[config.mk]
export PLATFORM = ihp-sg13g2
export DESIGN_NAME = muldiv_sequencer
export DESIGN_NICKNAME = d
export VERILOG_FILES = /design/src/rtl/alu_pkg.sv /design/src/rtl/muldiv_step.sv /design/src/rtl/muldiv_sequencer.sv
export SDC_FILE = /design/constraint.sdc
export NUM_CORES = 1
export LEC_CHECK = 0
export BUFFER_PORTS_ARGS = -buffer_cell sg13g2_buf_2
export CAP_MARGIN = 15
export CELL_PAD_IN_SITES_DETAIL_PLACEMENT = 1
export CELL_PAD_IN_SITES_GLOBAL_PLACEMENT = 1
export CORE_UTILIZATION = 44
export DETAILED_ROUTE_END_ITERATION = 10
export GPL_TIMING_DRIVEN = 0
export PLACE_DENSITY_LB_ADDON = 0.2
export SYNTH_ARGS = -nofsm -noshare
export SYNTH_HDL_FRONTEND = slang
export SYNTH_HIERARCHICAL = 1
export SYNTH_SLANG_ARGS = --single-unit
[constraint.sdc]
create_clock -name clk -period 2.2 [get_ports clk]
set_input_delay 0.22 -clock clk [delete_from_list [all_inputs] [get_ports clk]]
set_output_delay 0.22 -clock clk [all_outputs]
set_load 0.1 [all_outputs]
[src/rtl/alu_pkg.sv]
// Shared ALU-side types and constants, including the iterative mul/div sequencer state.
package alu_pkg;

    localparam int unsigned MULDIV_WIDTH = 16;

    typedef enum logic [1:0] {
        IDLE  = 2'd0,
        RUN   = 2'd1,
        FIXUP = 2'd2,
        DONE  = 2'd3
    } muldiv_state_e;

endpackage

[src/rtl/muldiv_step.sv]
// One iteration of the magnitude datapath: shift-add for multiply, restoring
// shift-subtract for divide. The quotient bit lands in acc_o[0].
module muldiv_step
    import alu_pkg::*;
#(
    parameter int unsigned WIDTH = MULDIV_WIDTH
) (
    input  logic                 op_div_i,
    input  logic [2*WIDTH:0]     acc_i,
    input  logic [WIDTH:0]       operand_i,
    output logic [2*WIDTH:0]     acc_o
);

    localparam int unsigned AW = 2 * WIDTH + 1;

    logic [WIDTH+1:0] sum;
    logic [WIDTH+1:0] diff;
    logic [AW-1:0]    shl;

    always_comb begin : step
        sum  = {1'b0, acc_i[AW-1:WIDTH]} + (acc_i[0] ? {1'b0, operand_i} : '0);
        shl  = {acc_i[AW-2:0], 1'b0};
        diff = {1'b0, shl[AW-1:WIDTH]} - {1'b0, operand_i};
        if (op_div_i) begin
            // Keep the trial subtraction only when the partial remainder stays non-negative
            if (!diff[WIDTH+1]) begin
                acc_o = {diff[WIDTH:0], shl[WIDTH-1:1], 1'b1};
            end else begin
                acc_o = shl;
            end
        end else begin
            acc_o = {sum, acc_i[WIDTH-1:1]};
        end
    end

endmodule

[src/rtl/muldiv_sequencer.sv]
// Iterative signed multiply/divide sequencer beside the EX ALU: stalls the pipe
// while running and returns registered results plus div0/overflow flags.
module muldiv_sequencer
    import alu_pkg::*;
#(
    parameter int unsigned WIDTH = MULDIV_WIDTH
) (
    input  logic             clk,
    input  logic             rst,
    input  logic             start,
    input  logic             op_div,
    input  logic             flush,
    input  logic [WIDTH-1:0] a,
    input  logic [WIDTH-1:0] b,
    output logic             stall,
    output logic             busy,
    output logic             done,
    output logic [WIDTH-1:0] result_lo,
    output logic [WIDTH-1:0] result_hi,
    output logic             div0,
    output logic             overflow
);

    localparam int unsigned CW = $clog2(WIDTH) + 1;
    localparam int unsigned AW = 2 * WIDTH + 1;

    muldiv_state_e    state_q, state_d;
    logic [CW-1:0]    count_q, count_d;
    logic [AW-1:0]    acc_q, acc_d, step_acc;
    logic [WIDTH:0]   operand_q, operand_d;
    logic             op_div_q, op_div_d;
    logic             neg_res_q, neg_res_d;
    logic             neg_rem_q, neg_rem_d;
    logic [WIDTH-1:0] result_lo_q, result_lo_d;
    logic [WIDTH-1:0] result_hi_q, result_hi_d;
    logic             div0_q, div0_d;
    logic             overflow_q, overflow_d;

    logic             idle_or_done, accept, last_step, b_zero;
    logic [WIDTH:0]   a_ext, b_ext, mag_a, mag_b;
    logic [2*WIDTH-1:0] prod_mag, prod;
    logic [WIDTH-1:0] quot, rem;
    logic             mul_ovf, div_ovf;

    // Operand magnitudes are WIDTH+1 bits so |MIN| is representable
    always_comb begin : operand_prep
        idle_or_done = (state_q == IDLE) || (state_q == DONE);
        accept       = start && !flush && idle_or_done;
        last_step    = (count_q == CW'(WIDTH - 1));
        b_zero       = (b == '0);
        a_ext        = {a[WIDTH-1], a};
        b_ext        = {b[WIDTH-1], b};
        mag_a        = a[WIDTH-1] ? -a_ext : a_ext;
        mag_b        = b[WIDTH-1] ? -b_ext : b_ext;
    end

    // Sign application and overflow detection for the FIXUP cycle
    always_comb begin : fixup_calc
        prod_mag = acc_q[2*WIDTH-1:0];
        prod     = neg_res_q ? -prod_mag : prod_mag;
        quot     = neg_res_q ? -acc_q[WIDTH-1:0] : acc_q[WIDTH-1:0];
        rem      = neg_rem_q ? -acc_q[2*WIDTH-1:WIDTH] : acc_q[2*WIDTH-1:WIDTH];
        mul_ovf  = acc_q[AW-1]
                 || !((&prod[2*WIDTH-1:WIDTH-1]) || !(|prod[2*WIDTH-1:WIDTH-1]));
        // Only MIN / -1 yields a positive quotient magnitude of 2^(WIDTH-1)
        div_ovf  = !neg_res_q && acc_q[WIDTH-1];
    end

    muldiv_step #(.WIDTH(WIDTH)) u_step (
        .op_div_i  (op_div_q),
        .acc_i     (acc_q),
        .operand_i (operand_q),
        .acc_o     (step_acc)
    );

    always_ff @(posedge clk or posedge rst) begin : state_reg
        if (rst) begin
            state_q <= IDLE;
        end else begin
            state_q <= state_d;
        end
    end

    always_comb begin : next_state
        state_d = state_q;
        if (flush) begin
            state_d = IDLE;
        end else begin
            case (state_q)
                IDLE, DONE: begin
                    if (start) begin
                        state_d = (op_div && b_zero) ? DONE : RUN;
                    end else begin
                        state_d = IDLE;
                    end
                end
                RUN:     if (last_step) state_d = FIXUP;
                FIXUP:   state_d = DONE;
                default: state_d = IDLE;
            endcase
        end
    end

    always_comb begin : outputs
        busy      = (state_q == RUN) || (state_q == FIXUP);
        done      = (state_q == DONE);
        stall     = busy || (start && idle_or_done);
        result_lo = result_lo_q;
        result_hi = result_hi_q;
        div0      = div0_q;
        overflow  = overflow_q;
    end

    always_comb begin : datapath_next
        count_d     = count_q;
        acc_d       = acc_q;
        operand_d   = operand_q;
        op_div_d    = op_div_q;
        neg_res_d   = neg_res_q;
        neg_rem_d   = neg_rem_q;
        result_lo_d = result_lo_q;
        result_hi_d = result_hi_q;
        div0_d      = div0_q;
        overflow_d  = overflow_q;
        if (accept) begin
            op_div_d  = op_div;
            neg_res_d = a[WIDTH-1] ^ b[WIDTH-1];
            neg_rem_d = a[WIDTH-1];
            operand_d = op_div ? mag_b : mag_a;
            acc_d     = {{(WIDTH+1){1'b0}}, (op_div ? mag_a[WIDTH-1:0] : mag_b[WIDTH-1:0])};
            count_d   = '0;
            if (op_div && b_zero) begin
                result_lo_d = '0;
                result_hi_d = '0;
                div0_d      = 1'b1;
                overflow_d  = 1'b0;
            end
        end else if (!flush && state_q == RUN) begin
            acc_d   = step_acc;
            count_d = count_q + CW'(1);
        end else if (!flush && state_q == FIXUP) begin
            result_lo_d = op_div_q ? quot : prod[WIDTH-1:0];
            result_hi_d = op_div_q ? rem : prod[2*WIDTH-1:WIDTH];
            div0_d      = 1'b0;
            overflow_d  = op_div_q ? div_ovf : mul_ovf;
        end
    end

    always_ff @(posedge clk or posedge rst) begin : datapath_reg
        if (rst) begin
            count_q     <= '0;
            acc_q       <= '0;
            operand_q   <= '0;
            op_div_q    <= 1'b0;
            neg_res_q   <= 1'b0;
            neg_rem_q   <= 1'b0;
            result_lo_q <= '0;
            result_hi_q <= '0;
            div0_q      <= 1'b0;
            overflow_q  <= 1'b0;
        end else begin
            count_q     <= count_d;
            acc_q       <= acc_d;
            operand_q   <= operand_d;
            op_div_q    <= op_div_d;
            neg_res_q   <= neg_res_d;
            neg_rem_q   <= neg_rem_d;
            result_lo_q <= result_lo_d;
            result_hi_q <= result_hi_d;
            div0_q      <= div0_d;
            overflow_q  <= overflow_d;
        end
    end

endmodule

After elaboration in Yosys (flattened, before gate mapping). Cells that the tools add are included.

Register bits: 94. Input bits: 37. Output and inout bits: 37.

Add/sub/neg operators: 8. Equality and inequality tests: 7. Multiplexer cells: 37. Bitwise gates (word level): 1. Reduce and logical (&&, ||, !) cells: 24.

Operator list (count): 16-bit two-way mux (12); 33-bit two-way mux (4); 17-bit two-way mux (4); 17-bit negation (2); 32-bit two-way mux (1); 16-bit negation (2); 32-bit negation (1); 17-bit by 18-bit adder with 18-bit output (1); 17-bit by 17-bit subtractor with 18-bit output (1); 17-bit AND reduction (1); 17-bit OR reduction (1); 16-bit zero test (1); 5-bit two-way mux (2); 1-bit two-way mux (9); 2-bit two-way mux (4); 1-bit logical AND (7); 2-bit one-hot mux with 3 select lines (1); 5-bit by 1-bit adder with 5-bit output, second input constant (1); 5-bit by 4-bit equality test with 1-bit output, second input constant (1); 1-bit logical OR (5); 2-bit equality test, second input constant (2); 1-bit zero test (4); 2-bit nonzero test (2); 3-bit inequality test, second input constant (1); 7 further kinds (7).

Longest topological paths before layout. Gate-level depths: netlist (run 1).

Depth in word-level cells: 11. Gate-level depth with buffers: 17.

Cells and area by module. The synthesis (run 1) kept the hierarchy.

By module, submodules not included: muldiv_sequencer (instances 1, cells an instance 760, area an instance 11054.8 um^2, sequential area each 4556.0 um^2); muldiv_step (instances 1, cells an instance 509, area an instance 5308.5 um^2, sequential area each 0.0 um^2).

Least setup slack after synthesis (run 1). No wires, ideal clock.

Kind: flip-flop to flip-flop. Start point: register acc_q[16]. End point: register acc_q[0]. Library setup time: 0.129 ns. Arrival time: 1.920 ns. Data required time: 2.071 ns. Setup slack: 0.151 ns. Cell stages (with the launch flop): 18. Buffers on the path: 3. Path through: dfrbpq_1 > buf_8 > nand2b_2 > a221oi_1 > o21ai_1 > nor4_2 > a21o_2 > a22oi_1 > nor4_2 > nor4_2 > nand3_1 > buf_8 > buf_8 > a21oi_1 > a21o_1 > mux2_1 > nor2_1 > a21oi_1.

Cells in the longest elaborated chain, start to end: 5.

RTL lines: from (decl) (line muldiv_sequencer.sv:29) `logic [AW-1:0] acc_q, acc_d, step_acc;`; from (signal assigned) (line muldiv_sequencer.sv:152) `acc_q <= '0;`; from (signal assigned) (line muldiv_sequencer.sv:163) `acc_q <= acc_d;`; 17-bit by 17-bit subtractor with 18-bit output (line muldiv_step.sv:23) `diff = {1'b0, shl[AW-1:WIDTH]} - {1'b0, operand_i};`; 33-bit two-way mux (line muldiv_step.sv:26) `if (!diff[WIDTH+1]) begin`; 33-bit two-way mux (line muldiv_step.sv:24) `if (op_div_i) begin`; net step_acc[0] (line muldiv_sequencer.sv:29); 33-bit two-way mux (line muldiv_sequencer.sv:138) `end else if (!flush && state_q == RUN) begin`; 33-bit two-way mux (line muldiv_sequencer.sv:125) `if (accept) begin`.

The timed path passes the listed nets, and every way through them passes these cells. The select of a mux whose other input is x is not followed. A chain may end at the register's enable or synchronous reset.

Worst setup path in the final report (run 1).
Start point: register operand_q[5]. End point: register acc_q[26].

Cells in the longest elaborated chain, start to end: 5. Elaborated cells on any way between the ends: 7. Classes of those cells: 2 x add/sub; 5 x mux.

RTL lines: from (decl) (line muldiv_sequencer.sv:30) `logic [WIDTH:0] operand_q, operand_d;`; from (signal assigned) (line muldiv_sequencer.sv:164) `operand_q <= operand_d;`; 17-bit two-way mux / 17-bit by 17-bit subtractor with 18-bit output (equally long branches) (line muldiv_step.sv:21, muldiv_step.sv:23); 17-bit by 18-bit adder with 18-bit output / 33-bit two-way mux (equally long branches) (line muldiv_step.sv:21, muldiv_step.sv:26); 33-bit two-way mux (*) (line muldiv_step.sv:24); net step_acc[26] (line muldiv_sequencer.sv:29); 33-bit two-way mux (*) (line muldiv_sequencer.sv:138); 33-bit two-way mux (*) (line muldiv_sequencer.sv:125).

The timed path passes the listed nets; every way through them passes the cells marked *. The select of a mux whose other input is x is not followed.

==> metrics.yaml, run 1 <==
pwr:
  p_per_area_mw_per_mm2: 705
  peakVddDrop_v: 0.0257
  power.leakage_nw: 989
worst_setup_path:
  max_stage_delay_ns: 0.23
  crit_buf_inv: 7
  crit_slowest_cell: "dfrbpq_2"
  crit_arrival_ns: 2.59
  crit_family: "simple AND/OR/NAND/NOR gates"
  critical_path.cell_chain: "buf_2, xnor2_1, buf_1, nand4_1, nor2_2, nor4_2, a21o_2, a22oi_1, buf_8, nor3_2, nor4_2, nand3_1, buf_8, buf_16, buf_16, buf_1, nand3_1, nand3_1, nand2_2, a21oi_2"
  path_common_cell: "nand3_1"
  worstSetupStartpointType: "register"
  critPathMaxFanout: 5
  critPathRequiredTime_ns: 2.37
  end_kind: "register"
  crit_type: "reg -> reg"
cells_and_area:
  antenna_cells: 0
  drive_gt1_share_pct: 16.0
  nFillCells: 2683
  finalNetCount: 1572
  post-route-util_pct: 54.4
  ff_latch_area_mm2: 0.00458
  syn2layout_area_growth_pct: 21.0
  multiInputGateArea_mm2: 0.0106
  instances_no_fill: 1536
floorplanning:
  tapCellCount: 0
  rows: 50
  die_area_mm2: 0.0519
  start_util_pct: 45.0
  fp.dieH_um: 228
  coreArea_mm2: 0.0364
  io_pins: 74
  die_w_um: 228
global_routing:
  globalRoutemetal4Util_pct: 0.581
  antenna_found_initial: 0
  grt_usage_pct: 12.4
  grt_max_degree: 17
  grtUsagemetal2_pct: 31.3
  busiest_layer: "Metal2"
  grt_pass1_wl_um: 74500
  first_global_vias: 10400
  grt.overflow.total: 0
  metal3_usage_pct: 19.1
detailed_routing:
  wl_metal2_um: 25000
  ant_nets: 0
  vias: 10400
  wl_um: 49300
  wl_metal3_um: 21200
  routedWlPerCell_um: 32.1
  avgViaCountPerCell: 6.74
  drc: 0
  metal4_wirelength_um: 3020
  drtIter0Drc: 785
  first_pass_iters: 5
run:
  cap_violations: 0
placed_design:
  place_congestion: 0.523
  dp.cells: 1432
  post-dp-hpwl_um: 38300
  io_buffers: 69
clocking:
  h-tree-depth: 4
  clk_pin_slew_ns: 0.03
  cts_root_buf: "buf_8"
  clkSinkCount: 93
  cts_buffer_depth: 2
  cts_made_buffers: 17
  cts_tree: "done"
  insertion_delay_ns: 0.30
  cts_hold_buffers: 0
outcome:
  violations: "max-fanout violations, negative setup slack"
  status: "finished with violations"
sta:
  drv_fanout: 1
  hold_viol_final: 0
  tightest_slew_ns: 0.385
  fmax_mhz: 414
  post-route-min-period_ns: 2.42
  rsz0062_at_grt: "yes"
  finalCritPeriodShare_pct: 110
  setup_ws_ns: -0.216
  setup_viol: 18
  holdWs_ns: 0.0736
  fin_worst_skew_ns: 0.00920
  final_max_slew_viol_count: 0
  slew_headroom_pct: 84.7
yosys:
  ys_warn_count: 4
  yosys-top-cells-area: "dfrbpq_1, o21ai_1, nand2_1, xnor2_1, mux2_1"
  synth_seq_cells: 93
  syn_area_mm2: 0.0164
  synth_cell_types: 39
  synth_flop_cell: "dfrbpq_1"
  yosysTopAreaCellShare_pct: 27.8
  synth_cells: 1269
  syn_nets: 1306
  yosysSeqAreaShare_pct: 27.8
  yosysTopAreaCell: "dfrbpq_1"
  synth.avg_cell_area_um2: 12.9
worst_hold_path:
  hold_path_class: "in -> reg"
-- path summary, 6_finish.rpt --
path	startpoint	end	slack, ns	cells past startpoint
min in group asynchronous	rst	acc_q[21]	0.57	4
min	flush	state_q[1]	0.07	2
max in group asynchronous	rst	result_hi[3]	0.91	7
max	operand_q[5]	acc_q[26]	-0.22	20
max reg2reg	operand_q[5]	acc_q[26]	-0.22	20
min reg2reg	result_hi[4]	result_hi[4]	0.28	2
-- kinds of logic after synthesis --
| kind of cell | count (synthesis) | share of synthesized area, % |
|---|---|---|
| AO/OA/AOI/OAI | 297 | 17.4 |
| XOR/XNOR | 105 | 9.31 |
| buffers and inverters | 165 | 9.31 |
| flip-flops | 93 | 27.8 |
| multiplexers | 51 | 5.66 |
| other | 1 | 0.0444 |
| AND/OR/NAND/NOR | 557 | 30.5 |
-- timing repair --
item	in CTS	in global routing
cloned	0	0
gates resized for setup	87	46
pin swaps	58	67
setup buffers	71	30
setup endpoints to repair	21	26
-- cell type report --
| type | instances | area share (%) |
|---|---|---|
| Timing Repair Buffer | 253 | 11.8 |
| Inverter | 46 | 1.28 |
| Sequential cell | 93 | 23.1 |
| Multi-Input combinational cell | 1010 | 53.5 |
| Buffer | 113 | 6.39 |
| Clock inverter | 3 | 0.0825 |
| Tie cell | 1 | 0.0367 |
| Clock buffer | 17 | 3.79 |
-- worst register-to-register path, stage delays in order, from the launching register on --
cell      delay, ns
dfrbpq_2       0.23
buf_2          0.10
xnor2_1        0.11
buf_1          0.11
nand4_1        0.14
nor2_2         0.10
nor4_2         0.06
a21o_2         0.16
a22oi_1        0.13
buf_8          0.12
nor3_2         0.04
nor4_2         0.17
nand3_1        0.16
buf_8          0.12
buf_16         0.07
buf_16         0.07
buf_1          0.07
nand3_1        0.05
nand3_1        0.16
nand2_2        0.07
a21oi_2        0.06
-- layout by cell type, fill, tap and decap left out, types with 4 or more instances in the layout --
cell type	instances
buf_1	227
nand2_1	180
o21ai_1	163
buf_2	92
nor2_1	83
dfrbpq_1	81
a21oi_1	71
xnor2_1	69
nand3_1	54
mux2_1	51
inv_1	47
buf_8	36
xor2_1	36
nor3_1	33
and2_1	29
nor3_2	25
nand4_1	22
nand2b_1	21
a22oi_1	21
buf_16	20
a21oi_2	19
nor4_1	18
nor2b_1	14
or2_1	14
nor4_2	13
dfrbpq_2	12
a221oi_1	11
a21o_1	10
or3_1	10
and4_1	9
buf_4	8
nand2_2	7
nand3b_1	7
or4_1	5
and3_1	4
nor2_2	4
-- flip-flops by register name, summed over array words and instances (netlist names), 2 cells and up --
register,flops
count_q,5
operand_q,16
state_q,2
result_hi,16
acc_q,33
result_lo,16
-- synthesized netlist by cell type, types with 22 or more instances --
cell type and n:
nand2b_1 22, buf_1 81, xnor2_1 69, inv_1 44, mux2_1 51, dfrbpq_1 93, nor4_1 24, nand4_1 22
and2_1 29, nand2_1 186, a21oi_1 89, nor2_1 86, nor3_1 47, o21ai_1 163, nand3_1 54, xor2_1 36
-- where the power goes --
group          internal, W  switching (W)  total [W]
Clock              0.00109       0.000543    0.00164
Combinational      0.00329        0.00527    0.00856
Sequential         0.00328       0.000487    0.00377
Total              0.00766        0.00630     0.0140
-- layer usage --
metal	vias to the layer above	part of all wire, %
Metal5	-	0.23
Metal4	15	6.1
Metal3	416	43
Metal2	4948	51
Metal1	4979	-
-- stage by stage --
step | setup TNS, ns | setup slack (ns) | power, W | instance area (µm²)
floorplan | 0 | 0.151 | 0.00911 | 16400
global placement | -52.37 | -0.553 | 0.0108 | 17000
detailed placement | -8.84 | -0.676 | 0.0112 | 17700
CTS | -1.28 | -0.142 | 0.0135 | 19400
global route | -4.37 | -0.300 | 0.0148 | 19800
finish | -2.50 | -0.216 | 0.0140 | 19800
Power figures use the tool's default switching activity.
==> run 2, diff against run 1 <==
--- a/config.mk
+++ b/config.mk
@@ -7,7 +7,7 @@
 export LEC_CHECK = 0
 export BUFFER_PORTS_ARGS = -buffer_cell sg13g2_buf_2
 export CAP_MARGIN = 15
-export CELL_PAD_IN_SITES_DETAIL_PLACEMENT = 1
+export CELL_PAD_IN_SITES_DETAIL_PLACEMENT = 0
 export CELL_PAD_IN_SITES_GLOBAL_PLACEMENT = 1
 export CORE_UTILIZATION = 44
 export DETAILED_ROUTE_END_ITERATION = 10
==> metrics.yaml, run 2 (synthesis gave the netlist of run 1 again) <==
sta:
  drv_fanout: 1  # unchanged
  slew_headroom_pct: 85.4  # +0.69 points
  fin_worst_skew_ns: 0.00458  # -0.00462 ns
  setup_ws_ns: -0.178  # +0.0380 ns
  hold_viol_final: 0  # unchanged
  rsz0062_at_grt: "yes"
  final_max_slew_viol_count: 0  # unchanged
  post-route-min-period_ns: 2.38  # -0.0380 ns
  holdWs_ns: 0.0777  # +0.00412 ns
  setup_viol: 18  # unchanged
  finalCritPeriodShare_pct: 108  # -1.7 points
  tightest_slew_ns: 0.367  # -0.0174 ns
  setup_tns_ns: -2.48  # +0.0209 ns
  fmax_mhz: 421  # +1.6%
global_routing:
  grt_pass1_wl_um: 68600  # -8.0%
  grtUsagemetal2_pct: 27.7  # -3.6 points
  grt_max_degree: 17  # unchanged
  grt_usage_pct: 11.4  # -0.99 points
  grt.overflow.total: 0  # unchanged
  first_global_vias: 10100  # -3.6%
  globalRoutemetal4Util_pct: 0.539  # -0.042 points
  metal3_usage_pct: 18.5  # -0.63 points
  busiest_layer: "Metal2"
  antenna_found_initial: 0  # unchanged
worst_setup_path:
  critPathRequiredTime_ns: 2.38  # about the same
  crit_slowest_cell: "dfrbpq_2"
  timing.rr.end: "acc_q[0]"
  worstSetupStartpoint: "operand_q[5]"
  crit_family: "simple AND/OR/NAND/NOR gates"
  crit_type: "reg -> reg"
  path_common_cell: "nor4_2"
  critPathMaxFanout: 8  # +3
  ff2ff_setup_slack_ns: -0.18  # +0.04 ns
  critical_path.cell_chain: "xnor2_1, buf_1, nand4_1, nor2_1, nor4_2, a21o_2, a22oi_1, buf_8, nor4_2, nor4_2, nand3_1, buf_8, buf_16, buf_16, a21oi_2, a21o_1, mux2_1, nor2_2, a21oi_1"
  crit_buf_inv: 5  # -2
  crit_arrival_ns: 2.56  # -0.03 ns
  crit_cells: 19  # -5.0%
  worstSetupStartpointType: "register"
  worstSetupEndpoint: "acc_q[0]"
  end_kind: "register"
  max_stage_delay_ns: 0.24  # about the same
  reg2regPathDepth: 19  # -5.0%
  r2r_start: "operand_q[5]"
clocking:
  cts_root_buf: "buf_8"
  cts_tree: "done"
  insertion_delay_ns: 0.30  # about the same
  cts_hold_buffers: 0  # unchanged
  clkSinkCount: 93  # unchanged
  h-tree-depth: 4  # unchanged
  clk_pin_slew_ns: 0.03  # about the same
  cts_made_buffers: 17  # unchanged
  cts_buffer_depth: 2  # unchanged
cells_and_area:
  mostFrequentLayoutCells: "buf_1, nand2_1, o21ai_1, buf_2"
  largest_reg_flops: 33  # unchanged
  syn2layout_area_growth_pct: 20.6
  regMostFlops: "acc_q"
  drive_gt1_share_pct: 14.9  # -1.0 points
  antenna_cells: 0  # unchanged
  finalNetCount: 1579  # +0.45%
  final_common_cell: "buf_1"
  final_area_mm2: 0.0197  # -0.32%
  post-route-util_pct: 54.2  # -0.17 points
detailed_routing:
  avgViaCountPerCell: 6.62  # -1.9%
  drc: 0  # unchanged
  first_pass_iters: 5  # unchanged
  drtIter0Drc: 674  # -14%
  wl_um: 45600  # -7.5%
  routedWlPerCell_um: 29.5  # -8.0%
  ant_nets: 0  # unchanged
  vias: 10200  # -1.4%
floorplanning:
  die_area_mm2: 0.0519  # unchanged
  die_w_um: 228  # unchanged
  start_util_pct: 45.0  # unchanged
  coreArea_mm2: 0.0364  # unchanged
  tapCellCount: 0  # unchanged
  fp.dieH_um: 228  # unchanged
  rows: 50  # unchanged
  io_pins: 74  # unchanged
placed_design:
  placed_cell_area_mm2: 0.0177  # unchanged
  dpl_worst_slack_ns: -0.578  # +0.0982 ns
  post-dp-hpwl_um: 35600  # -7.1%
  place_congestion: 0.523  # unchanged
  io_buffers: 69  # unchanged
pwr:
  peakVddDrop_v: 0.0125  # -51%
  internal-power_w: 0.00766  # about the same
  power.share.sequential_pct: 27.1  # about the same
  combPwrFrac_pct: 61.0  # -0.3 points
  switching_share_pct: 44.5  # -0.60 points
  power.leakage_nw: 1140  # +16%
  power_frac_clock_pct: 11.9  # +0.2 points
  power.net_switching_w: 0.00615  # -2.4%
  p_per_area_mw_per_mm2: 700  # -0.74%
worst_hold_path:
  hold_path_class: "in -> reg"
run:
  cap_violations: 0  # unchanged
outcome:
  status: "finished with violations"
  violations: "max-fanout violations, negative setup slack"
## run 2: what timing repair did
item / 4_1_cts / 5_1_grt
endpoints found under the setup margin: 19 / 26
setup buffers: 87 / 18
hold endpoints to repair: 0 / 0
gates resized for setup: 74 / 35
pin swaps: 53 / 42
gates cloned: 0 / 0
## run 2: worst register-to-register path, stage by stage (launching register included)
cell and delay, ns:
dfrbpq_2 0.24, xnor2_1 0.13, buf_1 0.11, nand4_1 0.14, nor2_1 0.13, nor4_2 0.09
a21o_2 0.16, a22oi_1 0.13, buf_8 0.12, nor4_2 0.05, nor4_2 0.21, nand3_1 0.16
buf_8 0.12, buf_16 0.07, buf_16 0.07, a21oi_2 0.06, a21o_1 0.08, mux2_1 0.10
nor2_2 0.03, a21oi_1 0.06
## run 2: routing by layer
metal   wire, µm  vias up
Metal4      2910        7
Metal1         -     4983
Metal3     20400      415
Metal5        70        -
Metal2     22200     4806
## run 2: layout make-up
class                   instances  area [µm²]
inverters                      46         254
fillers                      2180       16600
clock buffers                  17         749
multi-input cells            1010       10500
repair buffers                260        2340
flip-flops and latches         93        4570
clock inverters                 3        16.3
tie cells                       1        7.26
plain buffers                 113        1260
## run 2: worst min-delay path by stage
| stage | cells past startpoint | endpoint | slack [ns] | startpoint |
|---|---|---|---|---|
| 3_5_place_dp | 2 | operand_q[13] | 0.28 | operand_q[13] |
| 6_report | 2 | state_q[1] | 0.08 | flush |
| 4_1_cts | 2 | state_q[1] | 0.05 | flush |
| 5_1_grt | 2 | state_q[1] | 0.05 | flush |
| 2_1_floorplan | 2 | operand_q[13] | 0.26 | operand_q[13] |
| 3_3_place_gp | 2 | operand_q[13] | 0.27 | operand_q[13] |
## run 2: power groups by stage
stage               clock network, W  logic, W  registers [W]
finish                       0.00164   0.00843        0.00375
global route                 0.00172   0.00906        0.00382
CTS                          0.00165   0.00802        0.00374
detailed placement                 0   0.00736        0.00373
global placement                   0   0.00705        0.00374
floorplan                          0   0.00468        0.00442
## run 2: stage by stage
step / total power, W / cells
3_5_place_dp: 0.0111 / 1432
2_1_floorplan: 0.00911 / 1269
6_report: 0.0138 / 1543
5_1_grt: 0.0146 / 1543
3_3_place_gp: 0.0108 / 1338
4_1_cts: 0.0134 / 1529
==> run 3, diff against run 2 <==
--- a/config.mk
+++ b/config.mk
@@ -7,12 +7,12 @@
 export LEC_CHECK = 0
 export BUFFER_PORTS_ARGS = -buffer_cell sg13g2_buf_2
 export CAP_MARGIN = 15
-export CELL_PAD_IN_SITES_DETAIL_PLACEMENT = 0
-export CELL_PAD_IN_SITES_GLOBAL_PLACEMENT = 1
-export CORE_UTILIZATION = 44
+export CELL_PAD_IN_SITES_DETAIL_PLACEMENT = 1
+export CELL_PAD_IN_SITES_GLOBAL_PLACEMENT = 2
+export CORE_UTILIZATION = 35
 export DETAILED_ROUTE_END_ITERATION = 10
 export GPL_TIMING_DRIVEN = 0
-export PLACE_DENSITY_LB_ADDON = 0.2
+export PLACE_DENSITY = 0.84
 export SYNTH_ARGS = -nofsm -noshare
 export SYNTH_HDL_FRONTEND = slang
 export SYNTH_HIERARCHICAL = 1
==> metrics.yaml, run 3 (synthesis gave the netlist of run 1 again) <==
detailed_routing:
  ant_nets: 0  # unchanged
  wl_um: 49400  # +8.5%
  wl_metal2_um: 25500  # +14%
  avgViaCountPerCell: 6.63  # +0.21%
  vias: 10200  # -0.51%
  drtIter0Drc: 618  # -8.3%
  first_pass_iters: 5  # unchanged
  wl_metal3_um: 22200  # +9.2%
  topRoutingLayerUsed: "Metal4"
  routedWlPerCell_um: 32.3  # +9.3%
  metal4_wirelength_um: 1760  # -40%
  drc: 0  # unchanged
sta:
  slew_headroom_pct: 82.1  # -3.3 points
  fin_worst_skew_ns: 0.00495  # +0.000373 ns
  post-route-min-period_ns: 2.46  # +0.0814 ns
  rsz0062_at_grt: "yes"
  hold_viol_final: 0  # unchanged
  tightest_slew_ns: 0.450  # +0.0824 ns
  finalCritPeriodShare_pct: 112  # +3.7 points
  setup_viol: 18  # unchanged
  drv_fanout: 1  # unchanged
  final_max_slew_viol_count: 0  # unchanged
  setup_ws_ns: -0.259  # -0.0814 ns
  fmax_mhz: 407  # -3.3%
  setup_tns_ns: -1.68  # +0.807 ns
cells_and_area:
  drive_gt1_share_pct: 14.6  # -0.35 points
  finalNetCount: 1568  # -0.70%
  antenna_cells: 0  # unchanged
  regMostFlops: "acc_q"
  post-route-util_pct: 42.8  # -11 points
  syn2layout_area_growth_pct: 19.4
  final_area_mm2: 0.0195  # -0.97%
  nFillCells: 3391  # +56%
  mostFrequentLayoutCells: "buf_1, nand2_1, o21ai_1, buf_2, nor2_1"
  largest_reg_flops: 33  # unchanged
  final_common_cell: "buf_1"
floorplanning:
  fp.dieH_um: 251  # +10%
  tapCellCount: 0  # unchanged
  coreArea_mm2: 0.0456  # +25%
  rows: 56  # +12%
  io_pins: 74  # unchanged
  die_area_mm2: 0.0631  # +22%
  start_util_pct: 35.9  # -9.1 points
  die_w_um: 251  # +10%
worst_setup_path:
  critPathRequiredTime_ns: 2.37  # about the same
  crit_arrival_ns: 2.63  # +0.07 ns
  end_kind: "register"
  crit_type: "reg -> reg"
  worstSetupStartpointType: "register"
  critPathMaxFanout: 8  # unchanged
  ff2ff_setup_slack_ns: -0.26  # -0.08 ns
placed_design:
  post-dp-hpwl_um: 38800  # +9.1%
  io_buffers: 69  # unchanged
  place_congestion: 0.514  # -1.6%
  placed_cell_area_mm2: 0.0177  # about the same
  dpl_worst_slack_ns: -0.590  # -0.0116 ns
pwr:
  power.share.sequential_pct: 27.4  # +0.3 points
  power.leakage_nw: 1590  # +39%
  switching_share_pct: 45.4  # +0.83 points
  combPwrFrac_pct: 60.7  # -0.3 points
  p_per_area_mw_per_mm2: 706  # +0.86%
  internal-power_w: 0.00754  # -1.6%
  power.net_switching_w: 0.00626  # +1.7%
  power_frac_clock_pct: 11.9  # about the same
  peakVddDrop_v: 0.0215  # +72%
clocking:
  clkSinkCount: 93  # unchanged
  insertion_delay_ns: 0.30  # about the same
  clk_pin_slew_ns: 0.03  # about the same
  h-tree-depth: 4  # unchanged
  cts_made_buffers: 17  # unchanged
  cts_tree: "done"
  cts_buffer_depth: 2  # unchanged
  cts_root_buf: "buf_8"
outcome:
  status: "finished with violations"
  violations: "max-fanout violations, negative setup slack"
global_routing:
  first_global_vias: 10300  # +1.9%
  grt.overflow.total: 0  # unchanged
  grt_pass1_wl_um: 73500  # +7.2%
  grt_max_degree: 17  # unchanged
  grt_usage_pct: 10.1  # -1.3 points
  antenna_found_initial: 0  # unchanged
worst_hold_path:
  hold_path_class: "in -> reg"
run:
  cap_violations: 0  # unchanged
[run 3: cell count changes in the layout (fill, tap and decap cells not counted), moves of 2 or more]
cell      change
buf_8         -5
nor4_2        -3
nand2_1       +2
nor3_1        -2
nand2_2       -2
buf_2         -2
dfrbpq_2      +3
nor4_1        +3
a21oi_2       -3
nor3_2        +2
a21oi_1       +3
buf_1         -5
dfrbpq_1      -3
[run 3: final cells by class]
| cell class | count | area (µm²) | share of cell area, % |
|---|---|---|---|
| tie cells | 1 | 7.26 | 0.0371 |
| inverters | 46 | 256 | 1.31 |
| repair buffers | 249 | 2190 | 11.2 |
| flip-flops and latches | 93 | 4580 | 23.4 |
| multi-input cells | 1010 | 10500 | 53.7 |
| clock buffers | 17 | 749 | 3.83 |
| clock inverters | 3 | 16.3 | 0.0836 |
| plain buffers | 113 | 1250 | 6.41 |
[run 3: worst max-delay path, stage by stage (launching register included)]
cell,delay [ns]
dfrbpq_2,0.25
buf_1,0.10
buf_1,0.07
buf_1,0.07
buf_1,0.07
buf_1,0.07
buf_1,0.07
buf_1,0.07
buf_1,0.06
buf_1,0.06
buf_1,0.08
buf_1,0.08
buf_1,0.08
buf_1,0.07
buf_1,0.07
buf_1,0.06
buf_1,0.07
buf_1,0.08
buf_1,0.07
buf_1,0.08
xnor2_1,0.10
nand2_1,0.10
xor2_1,0.13
nand2_1,0.06
o21ai_1,0.07
nor3_2,0.07
nand2_1,0.06
a21oi_1,0.07
[run 3: metal layers]
layer	track usage, %	vias up
Metal4	0.185	0
Metal5	0	-
Metal2	24.6	4901
Metal3	16.6	291
Metal1	-	4967
[run 3: path summary, 6_finish.rpt]
kind                               from            to  cells past startpoint
min in group asynchronous           rst     acc_q[11]                      3
max in group asynchronous           rst     acc_q[10]                      5
setup reg to reg           operand_q[2]     acc_q[17]                     27
setup / recovery           operand_q[2]     acc_q[17]                     27
hold / removal                    flush    state_q[1]                      2
hold reg to reg            result_hi[4]  result_hi[4]                      2
[run 3: what timing repair did]
| action | 4_1_cts | 5_1_grt |
|---|---|---|
| setup buffers | 44 | 45 |
| hold buffers | 0 | 0 |
| pin swaps | 50 | 42 |
| endpoints found under the setup margin | 22 | 28 |
| resized for setup | 70 | 37 |
[run 3: through the flow]
step                hold slack (ns)  instances  power [W]
global placement              0.272       1338     0.0109
floorplan                     0.260       1269    0.00911
CTS                          0.0632       1488     0.0134
detailed placement            0.277       1431     0.0113
finish                       0.0815       1532     0.0138
global route                 0.0715       1532     0.0147
[run 3: power by group through the flow]
stage / Sequential, W / Clock (W) / Combinational [W]
2_1_floorplan: 0.00442 / 0 / 0.00468
4_1_cts: 0.00377 / 0.00166 / 0.00801
3_3_place_gp: 0.00374 / 0 / 0.00712
6_report: 0.00378 / 0.00164 / 0.00838
5_1_grt: 0.00385 / 0.00173 / 0.00907
3_5_place_dp: 0.00375 / 0 / 0.00750
